`src/rtl/if_stage_pkg.sv`:
```
// rtl/if_stage_pkg.sv - shared constants for the fetch stage and its IF/ID register
package if_stage_pkg;

    localparam int unsigned XLEN = 32;

    // addi x0,x0,0: the canonical bubble word
    localparam logic [XLEN-1:0] NOP_INSTR        = 32'h0000_0013;
    localparam logic [XLEN-1:0] RESET_PC_DEFAULT = 32'h0000_0000;
    localparam logic [XLEN-1:0] PC_STEP          = 32'd4;

    // Major opcodes, shared with decode
    localparam logic [6:0] OPC_LOAD   = 7'b0000011;
    localparam logic [6:0] OPC_OP_IMM = 7'b0010011;
    localparam logic [6:0] OPC_AUIPC  = 7'b0010111;
    localparam logic [6:0] OPC_STORE  = 7'b0100011;
    localparam logic [6:0] OPC_OP     = 7'b0110011;
    localparam logic [6:0] OPC_LUI    = 7'b0110111;
    localparam logic [6:0] OPC_BRANCH = 7'b1100011;
    localparam logic [6:0] OPC_JALR   = 7'b1100111;
    localparam logic [6:0] OPC_JAL    = 7'b1101111;

endpackage

```
`src/rtl/if_stage_id_reg.sv`:
```
// rtl/if_stage_id_reg.sv - IF/ID pipeline register with hold, flush and reset-to-bubble
//   clk, rst               : clock, synchronous active-high reset
//   hold                   : keep current contents
//   flush                  : replace instruction with a bubble, keep pc fields
//   d_pc/d_pc_plus4/d_instr/d_valid : next contents on a normal advance
//   q_pc/q_pc_plus4/q_instr/q_valid : registered contents
module if_id_reg
    import if_stage_pkg::*;
(
    input  logic            clk,
    input  logic            rst,
    input  logic            hold,
    input  logic            flush,
    input  logic [XLEN-1:0] d_pc,
    input  logic [XLEN-1:0] d_pc_plus4,
    input  logic [XLEN-1:0] d_instr,
    input  logic            d_valid,
    output logic [XLEN-1:0] q_pc,
    output logic [XLEN-1:0] q_pc_plus4,
    output logic [XLEN-1:0] q_instr,
    output logic            q_valid
);

    always_ff @(posedge clk) begin
        if (rst) begin
            q_pc       <= '0;
            q_pc_plus4 <= PC_STEP;
            q_instr    <= NOP_INSTR;
            q_valid    <= 1'b0;
        end else if (flush) begin
            // pc fields intentionally hold: a bubble carries no meaningful PC
            q_instr    <= NOP_INSTR;
            q_valid    <= 1'b0;
        end else if (!hold) begin
            q_pc       <= d_pc;
            q_pc_plus4 <= d_pc_plus4;
            q_instr    <= d_instr;
            q_valid    <= d_valid;
        end
    end

endmodule

```
`src/rtl/if_stage.sv`:
```
// rtl/if_stage.sv - instruction fetch: PC, range check, error pulses, fetch counter
//   clk, rst                         : clock, synchronous active-high reset
//   stall                            : hold PC and IF/ID
//   redirect_valid, redirect_target  : EX-stage branch/jump redirect (overrides stall)
//   imem_addr, imem_rdata            : combinational instruction memory port
//   id_pc, id_pc_plus4, id_instr, id_valid : IF/ID register contents
//   misalign_err, oob_err            : one-cycle error pulses
//   fetch_count                      : valid instructions captured into IF/ID
module if_stage
    import if_stage_pkg::*;
#(
    parameter logic [31:0] RESET_PC   = RESET_PC_DEFAULT,
    parameter int unsigned IMEM_WORDS = 64
) (
    input  logic        clk,
    input  logic        rst,
    input  logic        stall,
    input  logic        redirect_valid,
    input  logic [31:0] redirect_target,
    output logic [31:0] imem_addr,
    input  logic [31:0] imem_rdata,
    output logic [31:0] id_pc,
    output logic [31:0] id_pc_plus4,
    output logic [31:0] id_instr,
    output logic        id_valid,
    output logic        misalign_err,
    output logic        oob_err,
    output logic [31:0] fetch_count
);

    localparam logic [29:0] IMEM_LIMIT = 30'(IMEM_WORDS);

    logic [31:0] pc_q;
    logic [31:0] pc_plus4;
    logic        in_range;
    logic [31:0] fetch_word;

    assign imem_addr  = pc_q;
    assign pc_plus4   = pc_q + PC_STEP;
    assign in_range   = (pc_q[31:2] < IMEM_LIMIT);
    assign fetch_word = in_range ? imem_rdata : NOP_INSTR;

    always_ff @(posedge clk) begin
        if (rst) begin
            pc_q         <= RESET_PC;
            misalign_err <= 1'b0;
            oob_err      <= 1'b0;
            fetch_count  <= '0;
        end else if (redirect_valid) begin
            // low bits are dropped so fetch stays word-aligned; the fault is reported
            pc_q         <= redirect_target & ~32'h3;
            misalign_err <= |redirect_target[1:0];
            oob_err      <= 1'b0;
        end else if (stall) begin
            misalign_err <= 1'b0;
            oob_err      <= 1'b0;
        end else begin
            pc_q         <= pc_plus4;
            misalign_err <= 1'b0;
            oob_err      <= ~in_range;
            if (in_range) begin
                fetch_count <= fetch_count + 32'd1;
            end
        end
    end

    if_id_reg u_if_id_reg (
        .clk        (clk),
        .rst        (rst),
        .hold       (stall),
        .flush      (redirect_valid),
        .d_pc       (pc_q),
        .d_pc_plus4 (pc_plus4),
        .d_instr    (fetch_word),
        .d_valid    (in_range),
        .q_pc       (id_pc),
        .q_pc_plus4 (id_pc_plus4),
        .q_instr    (id_instr),
        .q_valid    (id_valid)
    );

endmodule

```
`config.mk`:
```
export PLATFORM = ihp-sg13g2
export DESIGN_NAME = if_stage
export DESIGN_NICKNAME = d
export VERILOG_FILES = /design/src/rtl/if_stage_pkg.sv /design/src/rtl/if_stage_id_reg.sv /design/src/rtl/if_stage.sv
export SDC_FILE = /design/constraint.sdc
export NUM_CORES = 1
export LEC_CHECK = 0
export BUFFER_PORTS_ARGS = -buffer_cell sg13g2_buf_2
export CORE_MARGIN = 17
export CORE_UTILIZATION = 45
export CTS_CLUSTER_SIZE = 7
export DETAILED_ROUTE_END_ITERATION = 10
export PLACE_DENSITY = 0.74
export SKIP_LAST_GASP = 1
export SLEW_MARGIN = 20
export SYNTH_ARGS = -nofsm -noshare
export SYNTH_HDL_FRONTEND = slang
export SYNTH_SLANG_ARGS = --single-unit
```
`constraint.sdc`:
```
create_clock -name clk -period 2.8 [get_ports clk]
set_clock_uncertainty 0.05 [all_clocks]
set_input_delay 0.14 -clock clk [delete_from_list [all_inputs] [get_ports clk]]
set_output_delay 0.14 -clock clk [all_outputs]
set_load 0.02 [all_outputs]
```
==> impl_metrics.prom, run 1 <==
# TYPE chip_impl_metric gauge
chip_impl_info{name="result_of_the_run",value="finished with violations"} 1
chip_impl_info{name="violations",value="max-fanout violations"} 1
chip_impl_metric{name="synth-seq-cells",unit=""} 157
chip_impl_metric{name="power.share.sequential",unit=""} 0.524
chip_impl_metric{name="area_delta_synth_final",unit="%"} 36.73
chip_impl_metric{name="floorplan.die_area",unit="sq um"} 46910
chip_impl_metric{name="antenna_cells",unit=""} 0
chip_impl_metric{name="synthesis.instances",unit=""} 909
chip_impl_metric{name="endpoint_required_time_on_the_critical_path",unit="ns"} 2.99
chip_impl_metric{name="placement_rows",unit=""} 47
chip_impl_metric{name="drt_iter0_drc",unit=""} 446
chip_impl_metric{name="fill_cells",unit=""} 1641
chip_impl_info{name="leading_cell_type_in_the_layout_fill_and_taps_excluded",value="sg13g2_buf_2"} 1
chip_impl_metric{name="p_switching",unit="mW"} 1.032
chip_impl_metric{name="floorplan.initialDensity",unit=""} 0.4642
chip_impl_metric{name="io_buffers",unit=""} 224
chip_impl_metric{name="power_density",unit="nW/um^2"} 293.2
chip_impl_metric{name="cts_htree_levels",unit=""} 5
chip_impl_metric{name="place_hpwl",unit="microns"} 27180
chip_impl_metric{name="synth.lib_cells_used.distinct",unit=""} 34
chip_impl_metric{name="p_int",unit="mW"} 4.983
chip_impl_metric{name="die_height",unit="microns"} 216.6
chip_impl_metric{name="die-width",unit="microns"} 216.6
chip_impl_metric{name="worst-slew-pin-transition",unit="ns"} 0.4150
chip_impl_metric{name="critPathMaxFanout",unit=""} 8
chip_impl_metric{name="final_net_count",unit=""} 1472
chip_impl_metric{name="final_layout_size_suffix_gt1_frac",unit=""} 0.2021
chip_impl_metric{name="slew-limit-headroom",unit=""} 0.8345
chip_impl_metric{name="globalplace.congestion",unit=""} 0.6140
chip_impl_metric{name="final_antenna_net_count",unit=""} 0
chip_impl_metric{name="wire_length_of_the_first_global_routing_pass",unit="microns"} 55710
chip_impl_metric{name="tap_cells",unit=""} 0
chip_impl_info{name="grt_setup_unrepaired",value="false"} 1
chip_impl_info{name="mostFrequentLayoutCells",value="224 x sg13g2_buf_2, 157 x sg13g2_dfrbpq_1, 157 x sg13g2_tiehi"} 1
chip_impl_metric{name="netlist_area",unit="sq um"} 15000
chip_impl_metric{name="grt_pass1_vias",unit=""} 7928
chip_impl_metric{name="post-cts-setup-buffer-count",unit=""} 0
chip_impl_metric{name="drt_pre_antenna_iters",unit=""} 4
chip_impl_info{name="kind_of_end_point_of_the_critical_path",value="flip-flop"} 1
chip_impl_metric{name="grt_remaining_overflow",unit=""} 0
chip_impl_metric{name="clock.fmax",unit="MHz"} 534.0
chip_impl_info{name="clk_root_buffer_cell",value="sg13g2_buf_8"} 1
chip_impl_metric{name="vias",unit=""} 7793
chip_impl_metric{name="worst_ep_arrival_time",unit="ns"} 2.06
chip_impl_metric{name="average_footprint_of_a_synthesized_cell",unit="sq um"} 16.51
chip_impl_metric{name="number_of_top_level_pins",unit=""} 231
chip_impl_metric{name="whs",unit="ns"} 0.03439
chip_impl_metric{name="drt-total-wl",unit="microns"} 36040
chip_impl_metric{name="finalSetupViolCount",unit=""} 0
chip_impl_info{name="clock_tree_from_tritoncts",value="done"} 1
chip_impl_metric{name="wire_per_inst",unit="microns"} 25.65
chip_impl_metric{name="leakage",unit="nW"} 872.6
chip_impl_metric{name="period_needed",unit="ns"} 1.873
chip_impl_metric{name="route.detailed.drc",unit=""} 0
chip_impl_info{name="yosys_most_used_dff",value="sg13g2_dfrbpq_1"} 1
chip_impl_metric{name="clock_sinks",unit=""} 157
chip_impl_metric{name="max-vdd-ir-drop",unit="mV"} 7.366
chip_impl_metric{name="final_min_period_over_clock_period",unit=""} 0.6688
chip_impl_metric{name="cts_buffers",unit=""} 49
chip_impl_metric{name="slew_viol_final",unit=""} 0
chip_impl_metric{name="clkPwrFrac",unit=""} 0.407
chip_impl_info{name="path_class",value="reg -> reg"} 1
chip_impl_metric{name="synth-warning-count",unit=""} 1
chip_impl_metric{name="core_region_area",unit="sq um"} 32320
chip_impl_metric{name="routed_via_density",unit=""} 5.547
chip_impl_metric{name="grt_start_max_net_pins",unit=""} 17
chip_impl_metric{name="seq_area_frac_synth",unit=""} 0.5127
chip_impl_metric{name="worst_skew_pair.late_latency",unit="ns"} 0.37
chip_impl_metric{name="p_comb_frac",unit=""} 0.069
chip_impl_info{name="setup.worst_path.start_class",value="flip-flop"} 1
chip_impl_info{name="worst_hold_path_type",value="in -> reg"} 1
chip_impl_metric{name="timing_hold_violations_final",unit=""} 0
chip_impl_metric{name="switching_share",unit=""} 0.1715
chip_impl_metric{name="setup-tns-final",unit="ns"} 0
chip_impl_metric{name="grt_antenna_before_repair",unit=""} 0
chip_impl_metric{name="grtUsageTotal",unit=""} 0.1014
chip_impl_metric{name="number_of_max_fanout_violations_in_the_final_report",unit=""} 1
chip_impl_metric{name="cts.reportedPaths.clkPinSlew",unit="ns"} 0.03
chip_impl_metric{name="drv_cap",unit=""} 0
chip_impl_metric{name="cts.path.max_buffers",unit=""} 3
-- stage by stage --
step | instances | cell area [sq um] | util | total power, mW | setup slack, ns
after detailed placement | 1286 | 17900 | 0.5538 | 3.523 | 0.9667
after CTS | 1405 | 20510 | 0.6347 | 6.036 | 0.9649
after global routing | 1405 | 20510 | 0.6347 | 6.200 | 0.7731
after global placement | 1286 | 17900 | 0.5538 | 3.518 | 1.032
final | 1405 | 20510 | 0.6347 | 6.016 | 0.9274
after floorplan | 1070 | 16170 | - | 3.393 | 1.364
-- logic make-up after synthesis --
group                     after synthesis  synth area share
buffers and inverters                 114           0.07015
xor gates and xnor gates               66           0.06386
DFF                                   157            0.5127
and+or+nand+nor                       395            0.2419
other                                   2         0.0009675
AOI/OAI and AO/OA                     174            0.1093
muxes                                   1          0.001209
-- state kept, by name, indices dropped and copies added (netlist names) --
register and count:
imem_addr 30, u_if_id_reg.q_pc 30, u_if_id_reg.q_instr 32, u_if_id_reg.q_pc_plus4 30, fetch_count 32, oob_err 1
u_if_id_reg.q_valid 1, misalign_err 1
-- worst paths after layout --
path / to / slack (ns) / from / cells after the start
min: fetch_count[4] / 0.03 / rst / 3
max: u_if_id_reg.q_pc_plus4[25] / 0.93 / imem_addr[11] / 7
min reg2reg: u_if_id_reg.q_pc[9] / 0.25 / u_if_id_reg.q_pc[9] / 2
max reg2reg: u_if_id_reg.q_pc_plus4[25] / 0.93 / imem_addr[11] / 7
-- cell usage after synthesis, types with 6 or more instances --
cell	n	area (sq um)
sg13g2_nor4_2	8	174.2
sg13g2_nand3_1	17	154.2
sg13g2_and2_1	12	108.9
sg13g2_buf_2	23	208.7
sg13g2_a22oi_1	29	314.6
sg13g2_nand2_1	92	667.7
sg13g2_or3_1	18	228.6
sg13g2_a21oi_1	86	780.2
sg13g2_and4_1	14	203.2
sg13g2_buf_4	17	246.8
sg13g2_nor4_1	18	196.0
sg13g2_nor3_1	42	381.0
sg13g2_o21ai_1	57	517.1
sg13g2_inv_1	12	65.32
sg13g2_buf_1	57	413.7
sg13g2_dfrbpq_1	157	7691
sg13g2_and3_1	6	76.20
sg13g2_nor2_1	90	653.2
sg13g2_xor2_1	18	261.3
sg13g2_nor2b_1	36	326.6
sg13g2_nand4_1	26	283.0
sg13g2_xnor2_1	48	696.7
-- layer usage --
metal	vias to the layer above	wire, microns	GRT usage
Metal1	4060	-	-
Metal2	3553	18660	0.2544
Metal3	176	16350	0.1613
Metal4	4	983	0
Metal5	-	45	0
-- power by group through the flow --
stage / clock [mW] / sequential, mW / combinational [mW]
2_1_floorplan: 0 / 3.19 / 0.207
3_3_place_gp: 0 / 3.17 / 0.346
3_5_place_dp: 0 / 3.17 / 0.349
4_1_cts: 2.48 / 3.15 / 0.407
5_1_grt: 2.59 / 3.15 / 0.454
6_report: 2.45 / 3.15 / 0.415
-- cell type report --
| type | count | area (sq um) | share of cell area |
|---|---|---|---|
| multi-input combinational | 636 | 6245 | 0.3044 |
| timing repair buffer | 385 | 3808 | 0.1857 |
| inverter | 12 | 65.32 | 0.003184 |
| clock buffer | 49 | 1504 | 0.07332 |
| clock inverter | 3 | 16.33 | 0.0007960 |
| tie | 163 | 1183 | 0.05767 |
| sequential | 157 | 7691 | 0.3749 |
-- critical path, stage by stage, from the launching register on --
cell,delay [ns]
sg13g2_dfrbpq_1,0.29
sg13g2_and4_1,0.26
sg13g2_nand4_1,0.38
sg13g2_buf_1,0.22
sg13g2_buf_1,0.13
sg13g2_nor4_1,0.17
sg13g2_xnor2_1,0.14
sg13g2_a21oi_1,0.10
-- timing repair --
action	CTS	global route
resized for setup	0	0
hold endpoints to repair	63	0
setup endpoints to repair	0	0
hold buffers	67	0
(Power assumes the default switching activity.)
==> inputs of run 2 (changes only) <==
Settings changed: PLACE_DENSITY 0.74 to 0.77.
Clock period 2.8 ns to 1.5 ns, I/O delays scaled along.
==> impl_metrics.prom, run 2 (same netlist as run 1, synthesis figures left out) <==
# TYPE chip_impl_metric gauge
chip_impl_metric{name="p_switching",unit="mW"} 1.934
chip_impl_metric{name="worst_ep_arrival_time",unit="ns"} 1.62
chip_impl_info{name="setup.worst_path.start_class",value="flip-flop"} 1
chip_impl_metric{name="clock_sinks",unit=""} 157
chip_impl_metric{name="number_of_top_level_pins",unit=""} 231
chip_impl_metric{name="wire_per_inst",unit="microns"} 26.06
chip_impl_metric{name="final_layout_size_suffix_gt1_frac",unit=""} 0.2267
chip_impl_metric{name="cts.reportedPaths.clkPinSlew",unit="ns"} 0.03
chip_impl_metric{name="die-width",unit="microns"} 216.6
chip_impl_metric{name="globalplace.congestion",unit=""} 0.5997
chip_impl_metric{name="number_of_max_fanout_violations_in_the_final_report",unit=""} 1
chip_impl_metric{name="area_delta_synth_final",unit="%"} 40.72
chip_impl_metric{name="grt_remaining_overflow",unit=""} 0
chip_impl_metric{name="drv_cap",unit=""} 0
chip_impl_metric{name="wire_length_of_the_first_global_routing_pass",unit="microns"} 57390
chip_impl_info{name="path_class",value="reg -> reg"} 1
chip_impl_info{name="grt_setup_unrepaired",value="true"} 1
chip_impl_metric{name="total_power",unit="mW"} 11.27
chip_impl_metric{name="endpoint_required_time_on_the_critical_path",unit="ns"} 1.69
chip_impl_metric{name="clkPwrFrac",unit=""} 0.405
chip_impl_metric{name="vias",unit=""} 8128
chip_impl_metric{name="cts_buffers",unit=""} 49
chip_impl_metric{name="cts_htree_levels",unit=""} 5
chip_impl_metric{name="drt-total-wl",unit="microns"} 37810
chip_impl_metric{name="tap_cells",unit=""} 0
chip_impl_info{name="worst_hold_path_type",value="in -> reg"} 1
chip_impl_info{name="result_of_the_run",value="finished with violations"} 1
chip_impl_metric{name="slew_viol_final",unit=""} 0
chip_impl_metric{name="drt_iter0_drc",unit=""} 523
chip_impl_metric{name="final_antenna_net_count",unit=""} 0
chip_impl_metric{name="routed_via_density",unit=""} 5.602
chip_impl_info{name="worst_r2r_startpoint",value="imem_addr[12]"} 1
chip_impl_metric{name="slew-limit-headroom",unit=""} 0.8892
chip_impl_metric{name="floorplan.initialDensity",unit=""} 0.4642
chip_impl_metric{name="worst_skew_pair.late_latency",unit="ns"} 0.37
chip_impl_metric{name="max-vdd-ir-drop",unit="mV"} 8.381
chip_impl_metric{name="clock.fmax",unit="MHz"} 703.0
chip_impl_metric{name="power_density",unit="nW/um^2"} 533.6
chip_impl_metric{name="core_region_area",unit="sq um"} 32320
chip_impl_metric{name="grtUsageTotal",unit=""} 0.1050
chip_impl_metric{name="critPathMaxFanout",unit=""} 7
chip_impl_metric{name="grt_pass1_vias",unit=""} 8282
chip_impl_metric{name="p_int",unit="mW"} 9.330
chip_impl_info{name="leading_cell_type_in_the_layout_fill_and_taps_excluded",value="sg13g2_buf_2"} 1
chip_impl_metric{name="grt_start_max_net_pins",unit=""} 17
chip_impl_metric{name="route.detailed.drc",unit=""} 0
chip_impl_info{name="crit_path_start",value="imem_addr[12]"} 1
chip_impl_info{name="clk_root_buffer_cell",value="sg13g2_buf_8"} 1
chip_impl_info{name="hp-start",value="redirect_valid"} 1
chip_impl_metric{name="timing_hold_violations_final",unit=""} 0
chip_impl_metric{name="placement_rows",unit=""} 47
chip_impl_metric{name="finalSetupViolCount",unit=""} 0
chip_impl_metric{name="cts.path.max_buffers",unit=""} 3
chip_impl_metric{name="worst-slew-pin-transition",unit="ns"} 0.2779
chip_impl_info{name="largestRegisters",value="fetch_count x32, u_if_id_reg.q_instr x32"} 1
chip_impl_metric{name="leakage",unit="nW"} 852.2
chip_impl_metric{name="switching_share",unit=""} 0.1717
chip_impl_info{name="violations",value="max-fanout violations"} 1
chip_impl_metric{name="antenna_cells",unit=""} 0
chip_impl_metric{name="place_hpwl",unit="microns"} 28210
chip_impl_metric{name="final_min_period_over_clock_period",unit=""} 0.9483
chip_impl_metric{name="placed_cell_count",unit=""} 1331
chip_impl_info{name="clock_tree_from_tritoncts",value="done"} 1
chip_impl_info{name="mostFrequentLayoutCells",value="243 x sg13g2_buf_2, 157 x sg13g2_tiehi, 156 x sg13g2_dfrbpq_1"} 1
chip_impl_metric{name="die_height",unit="microns"} 216.6
chip_impl_metric{name="io_buffers",unit=""} 224
chip_impl_metric{name="floorplan.die_area",unit="sq um"} 46910
chip_impl_metric{name="final_net_count",unit=""} 1518
chip_impl_metric{name="final_non_filler_cells",unit=""} 1451
chip_impl_info{name="kind_of_end_point_of_the_critical_path",value="flip-flop"} 1
chip_impl_metric{name="grt_antenna_before_repair",unit=""} 0
chip_impl_metric{name="p_comb_frac",unit=""} 0.075
chip_impl_metric{name="drt_pre_antenna_iters",unit=""} 4
chip_impl_metric{name="period_needed",unit="ns"} 1.422
chip_impl_metric{name="power.share.sequential",unit=""} 0.520
run 2: cell types whose count changed in the layout (fill, tap and decap cells not counted), sizes merged:
cell         change
dlygate4sd3      -1
buf             +47
run 2: final timing paths:
| check | slack (ns) | endpoint | depth (start not counted) |
|---|---|---|---|
| min reg2reg | 0.25 | u_if_id_reg.q_pc[22] | 2 |
| min | 0.08 | u_if_id_reg.q_pc[8] | 5 |
| max reg2reg | 0.08 | imem_addr[23] | 8 |
| max | 0.08 | imem_addr[23] | 8 |
run 2: metrics by stage:
stage | setup TNS [ns] | instance area [sq um] | worst slack, ns | utilization | hold slack, ns
after floorplan | 0 | 16170 | 0.06370 | - | 0.1349
after global placement | 0 | 18370 | 0.08659 | 0.5685 | 0.2145
after detailed placement | 0 | 18370 | 0.06054 | 0.5685 | 0.2184
after CTS | 0 | 20970 | 0.04673 | 0.6489 | 0.05044
after global routing | -0.1338 | 21110 | -0.03748 | 0.6532 | 0.05619
final | 0 | 21110 | 0.07752 | 0.6532 | 0.07600
run 2: area by class of cell:
class	count	area (sq um)
flip-flops and latches	157	7693
clock buffers	49	1504
clock inverters	3	16.33
tie cells	163	1183
inverters	12	65.32
multi-input cells	636	6327
fillers	1572	11210
repair buffers	431	4324
run 2: critical path: stages, from the launching register on:
cell	delay, ns
sg13g2_dfrbpq_1	0.20
sg13g2_and4_1	0.18
sg13g2_buf_1	0.10
sg13g2_nand4_1	0.12
sg13g2_buf_4	0.13
sg13g2_buf_2	0.12
sg13g2_nor4_2	0.12
sg13g2_xnor2_1	0.17
sg13g2_a21oi_2	0.10
run 2: timing repair:
action                                  CTS  global route
hold buffers                             66             0
gates resized for setup                   0            25
endpoints found under the setup margin    0            37
hold endpoints to repair                 68             0
setup buffers                             0             2
run 2: power groups by stage:
| stage | clock network [mW] | logic, mW | registers [mW] |
|---|---|---|---|
| 4_1_cts | 4.62 | 0.821 | 5.86 |
| 3_3_place_gp | 0 | 0.704 | 5.90 |
| 6_report | 4.57 | 0.843 | 5.86 |
| 3_5_place_dp | 0 | 0.712 | 5.90 |
| 2_1_floorplan | 0 | 0.385 | 5.95 |
| 5_1_grt | 4.81 | 0.922 | 5.86 |
run 2: layer usage:
metal / vias to the layer above / global-route usage / routed length [microns]
Metal5: - / 0 / 32
Metal4: 5 / 0.005677 / 1711
Metal3: 253 / 0.1645 / 16430
Metal2: 3717 / 0.2612 / 19630
Metal1: 4153 / - / -
==> inputs of run 3 (changes only) <==
Settings changed: REMOVE_ABC_BUFFERS set to 1.
==> impl_metrics.prom, run 3 (same netlist as run 1, synthesis figures left out) <==
# TYPE chip_impl_metric gauge
chip_impl_metric{name="drt_pre_antenna_iters",unit=""} 5
chip_impl_info{name="kind_of_end_point_of_the_critical_path",value="flip-flop"} 1
chip_impl_metric{name="route.detailed.drc",unit=""} 0
chip_impl_info{name="clock_tree_from_tritoncts",value="done"} 1
chip_impl_metric{name="die_height",unit="microns"} 216.6
chip_impl_metric{name="postLayoutCellArea",unit="sq um"} 21090
chip_impl_metric{name="area_delta_synth_final",unit="%"} 40.60
chip_impl_metric{name="fill_cells",unit=""} 1583
chip_impl_info{name="worst_hold_path_type",value="in -> reg"} 1
chip_impl_info{name="r2r-end",value="fetch_count[7]"} 1
chip_impl_info{name="largestRegisters",value="fetch_count x32, u_if_id_reg.q_instr x32"} 1
chip_impl_info{name="clk_root_buffer_cell",value="sg13g2_buf_8"} 1
chip_impl_metric{name="final_net_count",unit=""} 1516
chip_impl_metric{name="wire_per_inst",unit="microns"} 26.10
chip_impl_metric{name="vias",unit=""} 8002
chip_impl_metric{name="tap_cells",unit=""} 0
chip_impl_metric{name="drt_iter0_drc",unit=""} 509
chip_impl_metric{name="whs",unit="ns"} 0.06468
chip_impl_metric{name="timing_hold_violations_final",unit=""} 0
chip_impl_metric{name="leakage",unit="nW"} 848.1
chip_impl_metric{name="routed_via_density",unit=""} 5.522
chip_impl_info{name="setup.worst_path.start_class",value="flip-flop"} 1
chip_impl_metric{name="cts.path.max_buffers",unit=""} 3
chip_impl_metric{name="finalSetupViolCount",unit=""} 0
chip_impl_metric{name="antenna_cells",unit=""} 0
chip_impl_metric{name="number_of_max_fanout_violations_in_the_final_report",unit=""} 1
chip_impl_metric{name="floorplan.initialDensity",unit=""} 0.4642
chip_impl_metric{name="final_layout_size_suffix_gt1_frac",unit=""} 0.2257
chip_impl_info{name="hp-start",value="redirect_valid"} 1
chip_impl_info{name="path_class",value="reg -> reg"} 1
chip_impl_metric{name="r2r.worst_path.cells",unit=""} 7
chip_impl_metric{name="clock.fmax",unit="MHz"} 686.1
chip_impl_metric{name="slew-limit-headroom",unit=""} 0.8847
chip_impl_metric{name="period_needed",unit="ns"} 1.457
chip_impl_metric{name="endpoint_required_time_on_the_critical_path",unit="ns"} 1.70
chip_impl_metric{name="io_buffers",unit=""} 224
chip_impl_metric{name="worst-slew-pin-transition",unit="ns"} 0.2891
chip_impl_metric{name="power_density",unit="nW/um^2"} 534.7
chip_impl_metric{name="grt_pass1_vias",unit=""} 8226
chip_impl_metric{name="worst_skew_pair.late_latency",unit="ns"} 0.37
chip_impl_metric{name="setup-tns-final",unit="ns"} 0
chip_impl_metric{name="total_power",unit="mW"} 11.28
chip_impl_metric{name="critPathMaxFanout",unit=""} 7
chip_impl_metric{name="die-width",unit="microns"} 216.6
chip_impl_metric{name="drt-total-wl",unit="microns"} 37820
chip_impl_metric{name="reg2reg_setup_slack",unit="ns"} 0.04
chip_impl_info{name="timing.hold.worst_endpoint",value="imem_addr[9]"} 1
chip_impl_metric{name="placement_rows",unit=""} 47
chip_impl_info{name="grt_setup_unrepaired",value="true"} 1
chip_impl_info{name="worst_r2r_startpoint",value="imem_addr[15]"} 1
chip_impl_metric{name="wire_length_of_the_first_global_routing_pass",unit="microns"} 57640
chip_impl_metric{name="floorplan.die_area",unit="sq um"} 46910
chip_impl_metric{name="postPlaceCellArea",unit="sq um"} 18350
chip_impl_metric{name="drv_cap",unit=""} 0
chip_impl_metric{name="critPathMaxStageDelay",unit="ns"} 0.27
chip_impl_metric{name="grtUsageTotal",unit=""} 0.1054
chip_impl_info{name="violations",value="max-fanout violations"} 1
chip_impl_metric{name="regArea",unit="sq um"} 7693
chip_impl_metric{name="grt_start_max_net_pins",unit=""} 17
chip_impl_info{name="result_of_the_run",value="finished with violations"} 1
chip_impl_metric{name="multiInputGateArea",unit="sq um"} 6312
chip_impl_metric{name="grt_remaining_overflow",unit=""} 0
chip_impl_info{name="slowest_stage",value="sg13g2_and4_2"} 1
chip_impl_metric{name="worst_ep_arrival_time",unit="ns"} 1.65
chip_impl_metric{name="final_min_period_over_clock_period",unit=""} 0.9716
chip_impl_metric{name="cts_htree_levels",unit=""} 5
chip_impl_metric{name="grt_antenna_before_repair",unit=""} 0
chip_impl_info{name="leading_cell_type_in_the_layout_fill_and_taps_excluded",value="sg13g2_buf_2"} 1
chip_impl_metric{name="place_hpwl",unit="microns"} 28470
chip_impl_metric{name="number_of_top_level_pins",unit=""} 231
chip_impl_metric{name="cts_buffers",unit=""} 49
chip_impl_metric{name="clock_sinks",unit=""} 157
chip_impl_metric{name="core_region_area",unit="sq um"} 32320
chip_impl_metric{name="max-vdd-ir-drop",unit="mV"} 7.416
chip_impl_metric{name="globalplace.congestion",unit=""} 0.5890
chip_impl_metric{name="worstHoldPathCells",unit=""} 4
chip_impl_info{name="mostFrequentLayoutCells",value="241 x sg13g2_buf_2, 157 x sg13g2_tiehi, 156 x sg13g2_dfrbpq_1"} 1
chip_impl_metric{name="cts.reportedPaths.clkPinSlew",unit="ns"} 0.03
chip_impl_metric{name="slew_viol_final",unit=""} 0
chip_impl_info{name="worstPathCellList",value="nor4_2 > and4_2 > buf_8 > buf_1 > nand4_1 > xor2_1 > nor2_1"} 1
chip_impl_metric{name="final_antenna_net_count",unit=""} 0
## run 3: layout make-up
type / instances / area share
sequential: 157 / 0.3647
multi-input combinational: 636 / 0.2992
timing repair buffer: 429 / 0.2048
clock buffer: 49 / 0.07131
tie: 163 / 0.05608
inverter: 12 / 0.003097
clock inverter: 3 / 0.0007741
## run 3: worst max-delay path by stage
stage | depth (start not counted) | endpoint | startpoint | slack (ns)
final | 7 | fetch_count[7] | imem_addr[15] | 0.04
after global routing | 7 | u_if_id_reg.q_pc_plus4[24] | imem_addr[11] | -0.04
after CTS | 7 | fetch_count[28] | imem_addr[17] | 0.02
after detailed placement | 7 | u_if_id_reg.q_instr[16] | imem_addr[16] | -0.04
after global placement | 7 | u_if_id_reg.q_instr[18] | imem_addr[20] | -0.05
after floorplan | 5 | fetch_count[21] | stall | -1.82
## run 3: where the power goes
part	total, mW	internal, mW	switching, mW
Sequential	5.85	5.80	0.0504
Clock	4.59	3.17	1.42
Combinational	0.840	0.357	0.482
## run 3: what timing repair did
item / CTS / global route
endpoints found under the setup margin: 27 / 38
pin swaps: 1 / 7
setup buffers: 1 / 1
endpoints found under the hold margin: 67 / 0
resized for setup: 0 / 18
hold buffers: 66 / 0
## run 3: metrics by stage
stage | worst slack [ns] | utilization | std cells
after floorplan | -1.817 | - | 968
after global routing | -0.04410 | 0.6527 | 1449
after detailed placement | -0.03822 | 0.5679 | 1329
after global placement | -0.05066 | 0.5679 | 1329
after CTS | 0.02107 | 0.6490 | 1448
final | 0.04259 | 0.6527 | 1449
## run 3: metal layers
metal	GRT usage	vias to the layer above	routed length [microns]
Metal5	0	-	14
Metal4	0.002885	4	1306
Metal3	0.1637	206	16710
Metal2	0.2666	3638	19780
Metal1	-	4154	-
## run 3: critical path: cells and delay by family, from the launching register on
family                    cells  cell delay [ns]
DFF                           1             0.20
buffers and inverters         2             0.22
xor gates and xnor gates      1             0.13
and+or+nand+nor               4             0.72
